<file path="src/rtl/pp_buf_ctrl.sv">
// pp_buf_ctrl: ping-pong buffer controller.
//   Write side takes a valid/ready stream, steers it into bunit1/bunit2
//   (sl_din, wr_en1/wr_en2, wr_addr). Read side drains the oldest full bank
//   one word per cycle (rd_en, rd_addr, sl_dout) with out_valid/out_last
//   aligned to the one-cycle RAM read latency.
// Ports:
//   clk, rst (sync, active-high)
//   in_valid / in_ready           upstream handshake
//   sl_din, wr_en1, wr_en2, wr_addr   write steering to the bank RAMs
//   rd_en, rd_addr, sl_dout       read strobe/address/bank select
//   out_ready, out_valid, out_last    downstream handshake
//   flush                         present only with PP_FLUSH_EN
// Build option: PP_FLUSH_EN adds the flush port and per-bank length
// registers so a partially filled bank can be closed and drained.
//
// Read FSM states:
//   state  | meaning
//   R_IDLE | no bank being drained; waiting for full[sl_dout] & out_ready
//   R_READ | draining bank sl_dout; rd_en follows out_ready one cycle later
module pp_buf_ctrl #(
    parameter int DEPTH      = 16,
    parameter int ADDR_WIDTH = 4
) (
    input  logic                  clk,
    input  logic                  rst,
    input  logic                  in_valid,
    output logic                  in_ready,
    output logic                  sl_din,
    output logic                  wr_en1,
    output logic                  wr_en2,
    output logic [ADDR_WIDTH-1:0] wr_addr,
    output logic                  rd_en,
    output logic [ADDR_WIDTH-1:0] rd_addr,
    output logic                  sl_dout,
    input  logic                  out_ready,
    output logic                  out_valid,
`ifdef PP_FLUSH_EN
    output logic                  out_last,
    input  logic                  flush
`else
    output logic                  out_last
`endif
);

    typedef enum logic {R_IDLE, R_READ} rstate_t;

    localparam logic [ADDR_WIDTH-1:0] ADDR_ONE  = ADDR_WIDTH'(1);
    localparam logic [ADDR_WIDTH-1:0] ADDR_LAST = ADDR_WIDTH'(DEPTH - 1);
    localparam logic [ADDR_WIDTH:0]   LEN_ONE   = (ADDR_WIDTH + 1)'(1);
    localparam logic [ADDR_WIDTH:0]   LEN_FULL  = (ADDR_WIDTH + 1)'(DEPTH);

    rstate_t               state_q, state_d;
    logic                  sl_din_q, sl_din_d;
    logic                  sl_dout_q, sl_dout_d;
    logic [ADDR_WIDTH-1:0] wr_addr_q, wr_addr_d;
    logic [ADDR_WIDTH-1:0] rd_addr_q, rd_addr_d;
    logic [1:0]            full_q, full_d;      // index 1 = bunit1, 0 = bunit2
    logic                  rd_en_q, rd_en_d;
    logic                  out_valid_q, out_valid_d;
    logic                  out_last_q, out_last_d;

    logic                  accept;
    logic                  wr_wrap;
    logic                  rd_last;
    logic [ADDR_WIDTH:0]   rd_len;

`ifdef PP_FLUSH_EN
    logic [1:0][ADDR_WIDTH:0] len_q, len_d;
    logic                     flush_pend_q, flush_pend_d;
    logic                     flush_eff;

    assign rd_len = len_q[sl_dout_q];
`else
    assign rd_len = LEN_FULL;
`endif

    assign in_ready = ~full_q[sl_din_q];
    assign accept   = in_valid & in_ready;
    assign wr_wrap  = accept & (wr_addr_q == ADDR_LAST);
    assign rd_last  = rd_en_q & ({1'b0, rd_addr_q} == (rd_len - LEN_ONE));

    always_comb begin
        state_d     = state_q;
        sl_din_d    = sl_din_q;
        sl_dout_d   = sl_dout_q;
        wr_addr_d   = wr_addr_q;
        rd_addr_d   = rd_addr_q;
        full_d      = full_q;
        out_valid_d = rd_en_q;
        out_last_d  = rd_last;
`ifdef PP_FLUSH_EN
        len_d        = len_q;
        flush_eff    = flush | flush_pend_q;
        // A flush that collides with an accept is retried next cycle unless
        // that accept already closes the bank.
        flush_pend_d = flush_eff & accept & ~wr_wrap;
`endif

        // Write side
        if (accept) begin
            wr_addr_d = wr_addr_q + ADDR_ONE;
            if (wr_wrap) begin
                full_d[sl_din_q] = 1'b1;
                sl_din_d         = ~sl_din_q;
                wr_addr_d        = '0;
`ifdef PP_FLUSH_EN
                len_d[sl_din_q]  = LEN_FULL;
`endif
            end
        end
`ifdef PP_FLUSH_EN
        else if (flush_eff && (wr_addr_q != '0)) begin
            full_d[sl_din_q] = 1'b1;
            len_d[sl_din_q]  = {1'b0, wr_addr_q};
            sl_din_d         = ~sl_din_q;
            wr_addr_d        = '0;
        end
`endif

        // Read side; the clear always hits the other bank than a same-cycle set
        if (rd_en_q) begin
            rd_addr_d = rd_addr_q + ADDR_ONE;
            if (rd_last) begin
                full_d[sl_dout_q] = 1'b0;
                sl_dout_d         = ~sl_dout_q;
                rd_addr_d         = '0;
            end
        end

        case (state_q)
            R_IDLE: if (full_q[sl_dout_q] && out_ready) state_d = R_READ;
            R_READ: if (rd_last) state_d = full_q[~sl_dout_q] ? R_READ : R_IDLE;
            default: state_d = R_IDLE;
        endcase

        rd_en_d = (state_d == R_READ) & out_ready;
    end

    always_ff @(posedge clk) begin
        if (rst) begin
            state_q     <= R_IDLE;
            sl_din_q    <= 1'b1;
            sl_dout_q   <= 1'b1;
            wr_addr_q   <= '0;
            rd_addr_q   <= '0;
            full_q      <= '0;
            rd_en_q     <= 1'b0;
            out_valid_q <= 1'b0;
            out_last_q  <= 1'b0;
        end else begin
            state_q     <= state_d;
            sl_din_q    <= sl_din_d;
            sl_dout_q   <= sl_dout_d;
            wr_addr_q   <= wr_addr_d;
            rd_addr_q   <= rd_addr_d;
            full_q      <= full_d;
            rd_en_q     <= rd_en_d;
            out_valid_q <= out_valid_d;
            out_last_q  <= out_last_d;
        end
    end

`ifdef PP_FLUSH_EN
    always_ff @(posedge clk) begin
        if (rst) begin
            len_q        <= {2{LEN_FULL}};
            flush_pend_q <= 1'b0;
        end else begin
            len_q        <= len_d;
            flush_pend_q <= flush_pend_d;
        end
    end
`endif

    assign sl_din    = sl_din_q;
    assign sl_dout   = sl_dout_q;
    assign wr_en1    = accept & sl_din_q;
    assign wr_en2    = accept & ~sl_din_q;
    assign wr_addr   = wr_addr_q;
    assign rd_en     = rd_en_q;
    assign rd_addr   = rd_addr_q;
    assign out_valid = out_valid_q;
    assign out_last  = out_last_q;

endmodule
</file>
<file path="config.mk">
export PLATFORM = ihp-sg13g2
export DESIGN_NAME = pp_buf_ctrl
export DESIGN_NICKNAME = d
export VERILOG_FILES = /design/src/rtl/pp_buf_ctrl.sv
export SDC_FILE = /design/constraint.sdc
export NUM_CORES = 1
export LEC_CHECK = 0
export ABC_AREA = 1
export BUFFER_PORTS_ARGS = -buffer_cell sg13g2_buf_2
export CORE_AREA = 35 35 98 101
export CTS_BUF_LIST = sg13g2_buf_16
export DETAILED_ROUTE_END_ITERATION = 10
export DIE_AREA = 0 0 133 136
export PLACE_DENSITY = 0.71
export SLEW_MARGIN = 20
export SYNTH_ARGS = -nofsm -noshare
export SYNTH_HDL_FRONTEND = slang
export SYNTH_SLANG_ARGS = --single-unit
</file>
<file path="constraint.sdc">
create_clock -name clk -period 0.8 [get_ports clk]
set_input_delay 0.08 -clock clk [delete_from_list [all_inputs] [get_ports clk]]
set_output_delay 0.08 -clock clk [all_outputs]
set_load 0.02 [all_outputs]
</file>
* After elaboration in Yosys (flattened, before gate mapping)
Cells that the tools add are included.
** Word-level totals
- Flip-flop bits (word level) :: 16
- Bits of input ports :: 4
** Operators by class
- Add/subtract/negate cells :: 2
- Magnitude comparators :: 5
- Equality and inequality tests :: 2
- Mux-type cells :: 20
- Bitwise logic cells :: 13
- Reduce and logical (&&, ||, !) cells :: 5
** Operators by type and width (count)
- $mux 1 :: 11
- $add 4x1->4 const B :: 2
- $eq 4x4->1 const B :: 2
- $mux 2 :: 4
- $mux 4 :: 2
- $and 1x1->1 :: 6
- $lt 1x2->1 const B :: 3
- $not 1->1 :: 4
- $reduce_and 2->1 :: 2
- $logic_and 1x1->1 :: 3
- $and 2x2->2 :: 1
- $demux 1 s1 :: 2
- $ge 1x1->1 const B :: 2
- $not 2->2 :: 1
- $or 2x2->2 :: 1
- $pmux 1 s2 :: 1

* Longest topological paths before layout
Gate-level depths: netlist of run 1.
- Depth in word-level cells :: 10
- Depth in mapped cells :: 8
- Mapped depth without buffers :: 8

* Least setup slack after synthesis of run 1
No wires, ideal clock.
- Path kind :: flip-flop to flip-flop
- Start :: register sl_din_q, in the netlist sl_din
- End :: register full_q[1]
- Library setup time :: 139 ps
- Data arrival time :: 731 ps
- Path slack :: -71 ps
- Cell stages (with the launch flop) :: 5
- Path buffers :: 0
- Period minus slack after synthesis :: 871 ps
- Cells stage by stage :: dfrbpq_1 -> nand2_1 -> nor2_1 -> nand2_1 -> a221oi_1
** Between the ends
- Longest elaborated chain between the ends :: 10
- Elaborated cells between the ends (all ways) :: 16
** RTL lines
- start, declared :: line 53 : logic sl_din_q, sl_din_d;
- start signal, assigned :: line 152 : sl_din_q <= sl_din_d;
- $lt 1x2->1 (implied by the code), or another cell as far along :: line 103 : full_d[sl_din_q] = 1'b1;
- $logic_and 1x1->1 (implied by the code) or $mux 1 (tied branches) :: line 103, 77
- $mux 1 (implied by the code) or $not 1->1 (tied branches) :: line 103, 77
- $demux 1 s1 or $and 1x1->1 (tied branches) :: line 103, 78
- $or 2x2->2 (no source line) or $and 1x1->1 (tied branches)
- $mux 2 :: line 102 : if (wr_wrap) begin
- $mux 2 * :: line 100 : if (accept) begin
- $and 2x2->2 (no source line)
- $mux 2 :: line 123 : if (rd_last) begin
- $mux 2 * :: line 121 : if (rd_en_q) begin
- end signal, assigned :: line 156 : full_q <= full_d;
- end, declared :: line 57 : logic [1:0] full_q, full_d;
Mark *: on every way between the ends. The rest lies on a longest branch, timed or not. The select of a mux whose other input is x is not followed.
A chain may end at the register's enable or synchronous reset.

* Worst setup path in the final report of run 1
- Start :: register rd_addr_q[0], in the netlist rd_addr[0]
- End :: register sl_dout_q, in the netlist sl_dout
** Between the ends
- Longest elaborated chain between the ends :: 3
** RTL lines
- start, declared :: line 56 : logic [ADDR_WIDTH-1:0] rd_addr_q, rd_addr_d;
- start signal, assigned :: line 155 : rd_addr_q <= rd_addr_d;
- $eq 4x4->1 :: line 80 : assign rd_last = rd_en_q & ({1'b0, rd_addr_q} == (rd_len - LEN_ONE));
- $and 1x1->1 :: line 80
- $reduce_and 2->1 (no source line)
- end signal, assigned :: line 153 : sl_dout_q <= sl_dout_d;
- end, declared :: line 54 : logic sl_dout_q, sl_dout_d;
No other way between the ends.

==> results.tsv, run 1 <==
metric	value	unit
Root Driver	buf_16	
count of final hold-check violations	0	
critical path launch point	rd_addr[0]$_SDFFE_PP0P_	
post-placement cell count	128	
VDD IR max	0.00515	V
deepest clock path buffer count	2	
Crit path max-delay family	simple AND/OR/NAND/NOR gates	
power per standard cell area	1140	nW/um2
Antenna Cells	0	
Min Hold Slack	108	ps
Worst-Margin Slew	146	ps
R2R Path Start	rd_addr[0]$_SDFFE_PP0P_	
status	finished, violations left	
IO buf count	19	
total die area	18100	um2
Synth area leader	dfrbpq_1	
CP bufs+invs	1	
Worst Path Required	820	ps
Detail Placement HPWL	2260	um
max-fanout violation count	0	
die height	136	um
DRC	0	
Top FF cell, synth	dfrbpq_1	
Horiz. Die Dim	133	um
post-synth top area share	0.570	
Worst R2R End	sl_dout$_SDFFE_PP1P_	
reg-to-reg slack, setup	-20	ps
DRT antenna net count	0	
Syn Std Cell Area	1380	um2
Crit-path slowest cell	dfrbpq_2	
Row Count	16	
Max Clock Freq	1220	MHz
worst setup path end	sl_dout$_SDFFE_PP1P_	
Worst Hold Class	input pin to register	
initial antenna violation count	0	
Post-Syn Area per Cell	15.8	um2
most frequent cells in the layout	buf_2, tiehi, buf_1	
Final Cycle Share	1.02	
vias in the first global route	693	
gpl congestion	0.466	
largest net degree at the start of global routing	7	
clock sink count	16	
synth unique cells	20	
Final Non-Filler Cells	144	
global route overflow	0	
DR vias	672	
TritonCTS Buffers	5	
Synth Register Bits	16	
CTS HTree Levels	2	
Rel. slew slack	0.942	
Worst Setup End Kind	register	
main area contributors after synthesis	dfrbpq_1, nand2_1, inv_1	
startpoint types	register	
I/O Pins	20	
Worst Setup Slack, final	-18.4	ps
RSZ-0062 raised after global routing	true	
Most common cell on crit path	nand2_2	
Pleak	122	nW
Initial DRC Count	15	
post-synthesis sequential area ratio	0.570	
Int Power	2.02	mW
Starting Density	0.362	
Total Routed Length	2810	um
wire per inst	19.5	um
Period minus WS final	818	ps
Final setup viols	2	
worst-path cell chain	nand2_2 -> nor2b_2 -> nand2_2 -> nor2_2 -> inv_2 -> a21o_1	
via/cell ratio	4.67	
Clock power frac	0.514	
core region area	3800	um2
P_sw	0.337	mW
crit path kind	register to register	
total iterations of the first detailed-routing run	4	
total track usage	0.0234	
Switching Fraction	0.143	
share of layout cells above drive strength 1	0.382	
number of max-cap violations	0	
Worst-path clk slew	20	ps
yosys warns	1	
r2r worst-path depth	6	
failing checks	setup timing	
critical path fanouts, max	5	
area delta synth->final	50.7	%
# Taps	0	
fin nets	147	
critical path depth	6	
CTS tree	built	
Worst-Skew Late Latency	130	ps
Flop pwr share	0.460	
Fin Clk Skew	3.06	ps
Max Transition Viols Final	0	
Util after Layout	0.545	
most common cell after layout, fill and taps aside	buf_2	
first-pass GRT wire length	4300	um
Largest stage delay, worst path	190	ps
Syn Inst Count	87	
worst path arrival time	840	ps
part of the power in combinational logic	0.027	
## per-layer routing
metal / track usage / vias to the layer above / wire [um]
Metal1: - / 382 / -
Metal2: 0.0621 / 282 / 1590
Metal3: 0.0348 / 8 / 1190
Metal4: 0 / 0 / 31
Metal5: 0 / - / 0
## timing repair
item | 4_1_cts | 5_1_grt
resized for setup | 3 | 10
pin swaps | 4 | 6
setup buffers | 5 | 3
endpoints found under the setup margin | 2 | 11
hold buffers | 0 | 0
## state kept, by name, indices dropped and copies added (netlist names)
name,cells
sl_din,1
wr_addr,4
out_last,1
rd_addr,4
out_valid,1
state_q,1
rd_en,1
full_q,2
sl_dout,1
## area by class of cell
cell class              instances  area (um2)
clock buffers                   5         227
inverters                      15        94.3
repair buffers                 35         288
flip-flops and latches         16         791
multi-input cells              54         539
fillers                       217        1730
tie cells                      16         116
clock inverters                 3        16.3
## kinds of logic after synthesis
kind of cell    share of synthesized area
other cells                       0.00528
flops                               0.570
simple gates                        0.296
compound gates                     0.0594
buf+inv                            0.0699
## through the flow
step / area (um2) / setup TNS, ps / setup slack (ps) / total power [mW]
2_1_floorplan: 1500 / 0 / 1.95 / 1.13
3_3_place_gp: 1720 / -9.71 / -9.71 / 1.15
3_5_place_dp: 1720 / -27.0 / -27.0 / 1.15
4_1_cts: 2010 / -29.1 / -14.7 / 2.38
5_1_grt: 2070 / -362 / -92.3 / 2.42
6_report: 2070 / -31.2 / -18.4 / 2.36
## power groups by stage
stage	Sequential (mW)	Clock, mW	Combinational (mW)
global route	1.08	1.26	0.0715
global placement	1.09	0	0.0597
detailed placement	1.09	0	0.0601
finish	1.08	1.21	0.0626
CTS	1.08	1.23	0.0611
floorplan	1.10	0	0.0326
## worst min path at each step
stage                          endpoint  cells past startpoint      start
floorplan              rd_en$_SDFF_PP0_                      1  out_ready
finish                 rd_en$_SDFF_PP0_                      2  out_ready
global placement       rd_en$_SDFF_PP0_                      2  out_ready
CTS                 out_last$_SDFF_PP0_                      2        rst
global route           rd_en$_SDFF_PP0_                      2  out_ready
detailed placement     rd_en$_SDFF_PP0_                      2  out_ready
## worst reg2reg max path, stage by stage (launching register included)
cell      delay [ps]
dfrbpq_2         190
nand2_2           60
nor2b_2          100
nand2_2           70
nor2_2           100
inv_2             70
a21o_1           120
## synth_stat cells (3+ instances only)
cell	number
dfrbpq_1	16
nand2_2	4
nand3_1	3
nor2_1	7
inv_1	12
a21oi_1	4
inv_2	3
nand2_1	17
nor3_1	4
nor2b_1	3
(Power assumes the default switching activity.)
==> run 2, diff against run 1 <==
- GPL_TIMING_DRIVEN: not set -> 0
- SKIP_LAST_GASP: not set -> 1
==> results.tsv, run 2 (synthesis results as in run 1) <==
metric	value	unit
status	finished, violations left	
failing checks	setup timing	
Antenna Cells	0	
DRT antenna net count	0	
Max Clock Freq	1170	MHz
Worst Setup End Kind	register	
# Taps	0	
max-fanout violation count	0	
TritonCTS Buffers	5	
worst path arrival time	870	ps
Worst-path clk slew	20	ps
power per standard cell area	1150	nW/um2
die height	136	um
Finished Cell Area	2060	um2
vias in the first global route	642	
Pleak	120	nW
RSZ-0062 raised after global routing	true	
Starting Density	0.362	
Detail Placement HPWL	2200	um
global route overflow	0	
Final setup viols	4	
initial antenna violation count	0	
Rel. slew slack	0.942	
largest net degree at the start of global routing	9	
Worst-Skew Late Latency	130	ps
HP Start	rst	
DP Area	1670	um2
via/cell ratio	4.52	
Horiz. Die Dim	133	um
first-pass GRT wire length	4070	um
CTS HTree Levels	2	
Hold Buf Count CTS	0	
Initial DRC Count	35	
critical path launch point	rd_en$_SDFF_PP0_	
DRC	0	
wire per inst	20.2	um
crit path kind	register to register	
clock sink count	16	
Worst Hold Class	input pin to register	
Final Cycle Share	1.07	
critical path fanouts, max	5	
Worst Path Required	820	ps
Period minus WS final	853	ps
total track usage	0.0224	
reg-to-reg slack, setup	-50	ps
count of final hold-check violations	0	
VDD IR max	0.00466	V
most common cell after layout, fill and taps aside	buf_2	
gpl congestion	0.465	
total iterations of the first detailed-routing run	4	
deepest clock path buffer count	2	
startpoint types	register	
final setup TNS	-133	ps
most frequent cells in the layout	buf_2, buf_1, tiehi	
Worst-Margin Slew	145	ps
R2R Path Start	rd_en$_SDFF_PP0_	
I/O Pins	20	
Fin Clk Skew	1.55	ps
Total Routed Length	2930	um
IO buf count	18	
total die area	18100	um2
fin nets	148	
Worst Setup Slack, final	-53.0	ps
core region area	3800	um2
Row Count	16	
DR vias	656	
number of max-cap violations	0	
Root Driver	buf_16	
CTS tree	built	
Min Hold Slack	80.8	ps
Max Transition Viols Final	0	
share of layout cells above drive strength 1	0.352	
area delta synth->final	49.7	%
[run 2: repair_timing]
item                                    CTS  global route
endpoints found under the setup margin    3            11
gates resized for setup                   3             6
pin swaps                                 3             8
setup buffers                             4            12
[run 2: area by class of cell]
cell class,count,area [um2]
tie,16,116
multi-input combinational,54,517
clock buffer,5,227
sequential,16,793
timing repair buffer,35,287
clock inverter,3,16.3
inverter,15,94.3
fill,223,1740
buffer,1,9.07
[run 2: worst max-delay path, cell delays in order, from the launching register on]
cell,delay [ps]
dfrbpq_2,200
nand2_2,60
nor2b_2,110
nand2_2,80
nor2_2,110
inv_2,60
a21o_1,120
[run 2: path summary, 6_finish.rpt]
path / end / depth (start not counted)
worst max register to register: sl_dout$_SDFFE_PP1P_ / 6
worst min-delay path: out_valid$_SDFF_PP0_ / 2
worst min register to register: out_valid$_SDFF_PP0_ / 1
worst max-delay path: sl_dout$_SDFFE_PP1P_ / 6
[run 2: routing by layer]
layer	up-vias	global-route usage	share of wire	wire length, um
Metal5	-	0	0	0
Metal4	0	0	0.0051	15
Metal2	269	0.0611	0.61	1780
Metal3	4	0.0319	0.39	1130
Metal1	383	-	-	-
[run 2: through the flow]
step                      instances  utilization  power, mW  worst slack, ps
after global routing            145        0.542       2.42             -131
after floorplan                 102            -       1.13             1.95
after CTS                       133        0.513       2.37            -20.1
final                           145        0.542       2.36            -53.0
after detailed placement        121        0.440       1.15            -30.9
after global placement          120        0.438       1.15            -21.1
[run 2: power breakdown]
part	switching (mW)	internal [mW]	total (mW)
combinational	0.0378	0.0222	0.0601
clock	0.292	0.919	1.21
sequential	0.00474	1.08	1.09
==> run 3, diff against run 2 <==
==> constraint.sdc (replaced) <==
create_clock -name clk -period 0.8 [get_ports clk]
set_input_delay 0.16 -clock clk [delete_from_list [all_inputs] [get_ports clk]]
set_output_delay 0.16 -clock clk [all_outputs]
set_load 0.02 [all_outputs]
==> results.tsv, run 3 (synthesis results as in run 1) <==
metric	value	unit
Total Routed Length	2930	um
R2R Path Start	rd_en$_SDFF_PP0_	
critical path fanouts, max	5	
fin nets	148	
total track usage	0.0224	
r2r worst-path depth	6	
total die area	18100	um2
P_sw	0.335	mW
Period minus WS final	853	ps
DRC	0	
largest net degree at the start of global routing	9	
VDD IR max	0.00466	V
global route overflow	0	
Multi-input gate area	517	um2
failing checks	setup timing	
Rel. slew slack	0.942	
Horiz. Die Dim	133	um
reg-to-reg slack, setup	-50	ps
max-fanout violation count	0	
Int Power	2.02	mW
vias in the first global route	642	
Pleak	120	nW
power per standard cell area	1150	nW/um2
Most common cell on crit path	nand2_2	
CTS tree	built	
part of the power in combinational logic	0.025	
Fin Clk Skew	1.55	ps
area delta synth->final	49.7	%
Final Cycle Share	1.07	
hold path cells	2	
Worst-Skew Late Latency	130	ps
total iterations of the first detailed-routing run	4	
crit path kind	register to register	
Clock power frac	0.514	
most frequent cells in the layout	buf_2, buf_1, tiehi	
Root Driver	buf_16	
Final setup viols	6	
HP Start	rst	
Util after Layout	0.542	
clock sink count	16	
IO buf count	18	
Place WS	-46.5	ps
Worst Setup End Kind	register	
most common cell after layout, fill and taps aside	buf_2	
first-pass GRT wire length	4070	um
Max Transition Viols Final	0	
Worst-path clk slew	20	ps
Worst Path Required	820	ps
startpoint types	register	
worst-path cell chain	nand2_2 -> nor2b_2 -> nand2_2 -> nor2_2 -> inv_2 -> a21o_1	
Initial DRC Count	35	
DRT antenna net count	0	
die height	136	um
Worst R2R End	sl_dout$_SDFFE_PP1P_	
Switching Fraction	0.142	
CTS HTree Levels	2	
share of layout cells above drive strength 1	0.352	
Worst Setup Slack, final	-53.0	ps
Antenna Cells	0	
initial antenna violation count	0	
number of max-cap violations	0	
Max Clock Freq	1170	MHz
Detail Placement HPWL	2200	um
I/O Pins	20	
FF+latch area	793	um2
gpl congestion	0.465	
via/cell ratio	4.52	
core region area	3800	um2
Fillers	223	
RSZ-0062 raised after global routing	true	
deepest clock path buffer count	2	
status	finished, violations left	
Starting Density	0.362	
Largest stage delay, worst path	200	ps
Hold Path End	out_valid$_SDFF_PP0_	
DR vias	656	
worst path arrival time	870	ps
TritonCTS Buffers	5	
Row Count	16	
Flop pwr share	0.461	
Crit-path slowest cell	dfrbpq_2	
Worst-Margin Slew	145	ps
Worst Hold Class	input pin to register	
count of final hold-check violations	0	
wire per inst	20.2	um
# Taps	0	
==> run 3: cell counts in the layout (fill, tap and decap cells not counted) <==
Identical to the previous run, type by type.
==> run 3: how the worst max path moves through the flow <==
stage / slack (ps) / depth (start not counted) / end / startpoint
6_report: -50 / 6 / sl_dout$_SDFFE_PP1P_ / rd_en$_SDFF_PP0_
5_1_grt: -130 / 7 / sl_dout$_SDFFE_PP1P_ / rd_en$_SDFF_PP0_
4_1_cts: -20 / 6 / sl_dout$_SDFFE_PP1P_ / rd_en$_SDFF_PP0_
3_5_place_dp: -50 / 5 / sl_dout$_SDFFE_PP1P_ / rst
3_3_place_gp: -20 / 6 / sl_dout$_SDFFE_PP1P_ / rd_en$_SDFF_PP0_
2_1_floorplan: 2 / 7 / wr_addr[2]$_SDFFE_PP0P_ / sl_din$_SDFFE_PP1P_
==> run 3: final cells by class <==
type	instances	area share
clock buffers	5	0.110
flip-flops and latches	16	0.385
tie cells	16	0.0564
plain buffers	1	0.00441
clock inverters	3	0.00793
multi-input cells	54	0.251
inverters	15	0.0458
repair buffers	35	0.139
==> run 3: metrics by stage <==
step	std cells	instance area [um2]	power, mW	TNS (ps)	hold WS (ps)
5_1_grt	145	2060	2.42	-984	157
3_5_place_dp	121	1670	1.15	-64.2	295
4_1_cts	133	1950	2.37	-20.1	153
3_3_place_gp	120	1670	1.15	-21.1	289
6_report	145	2060	2.36	-176	161
2_1_floorplan	102	1500	1.13	0	249
==> run 3: power by group through the flow <==
stage | clock network, mW | logic [mW] | registers [mW]
2_1_floorplan | 0 | 0.0326 | 1.10
3_3_place_gp | 0 | 0.0546 | 1.09
3_5_place_dp | 0 | 0.0560 | 1.09
4_1_cts | 1.23 | 0.0578 | 1.09
5_1_grt | 1.26 | 0.0674 | 1.09
6_report | 1.21 | 0.0601 | 1.09
==> run 3: what timing repair did <==
action | 4_1_cts | 5_1_grt
hold buffers | 0 | 0
endpoints found under the hold margin | 0 | 0
gates resized for setup | 3 | 6
pin swaps | 3 | 8
setup buffers | 4 | 12
setup endpoints to repair | 3 | 12
==> run 3: worst max-delay path: cells and delay by family (launching register included) <==
kind	cells	cell delay, ps
buf+inv	1	60
simple gates	4	360
flops	1	200
compound gates	1	120
==> run 3: metal layers <==
metal,GRT usage,wire length (um),up-vias
Metal4,0,15,0
Metal1,-,-,383
Metal3,0.0319,1130,4
Metal5,0,0,-
Metal2,0.0611,1780,269
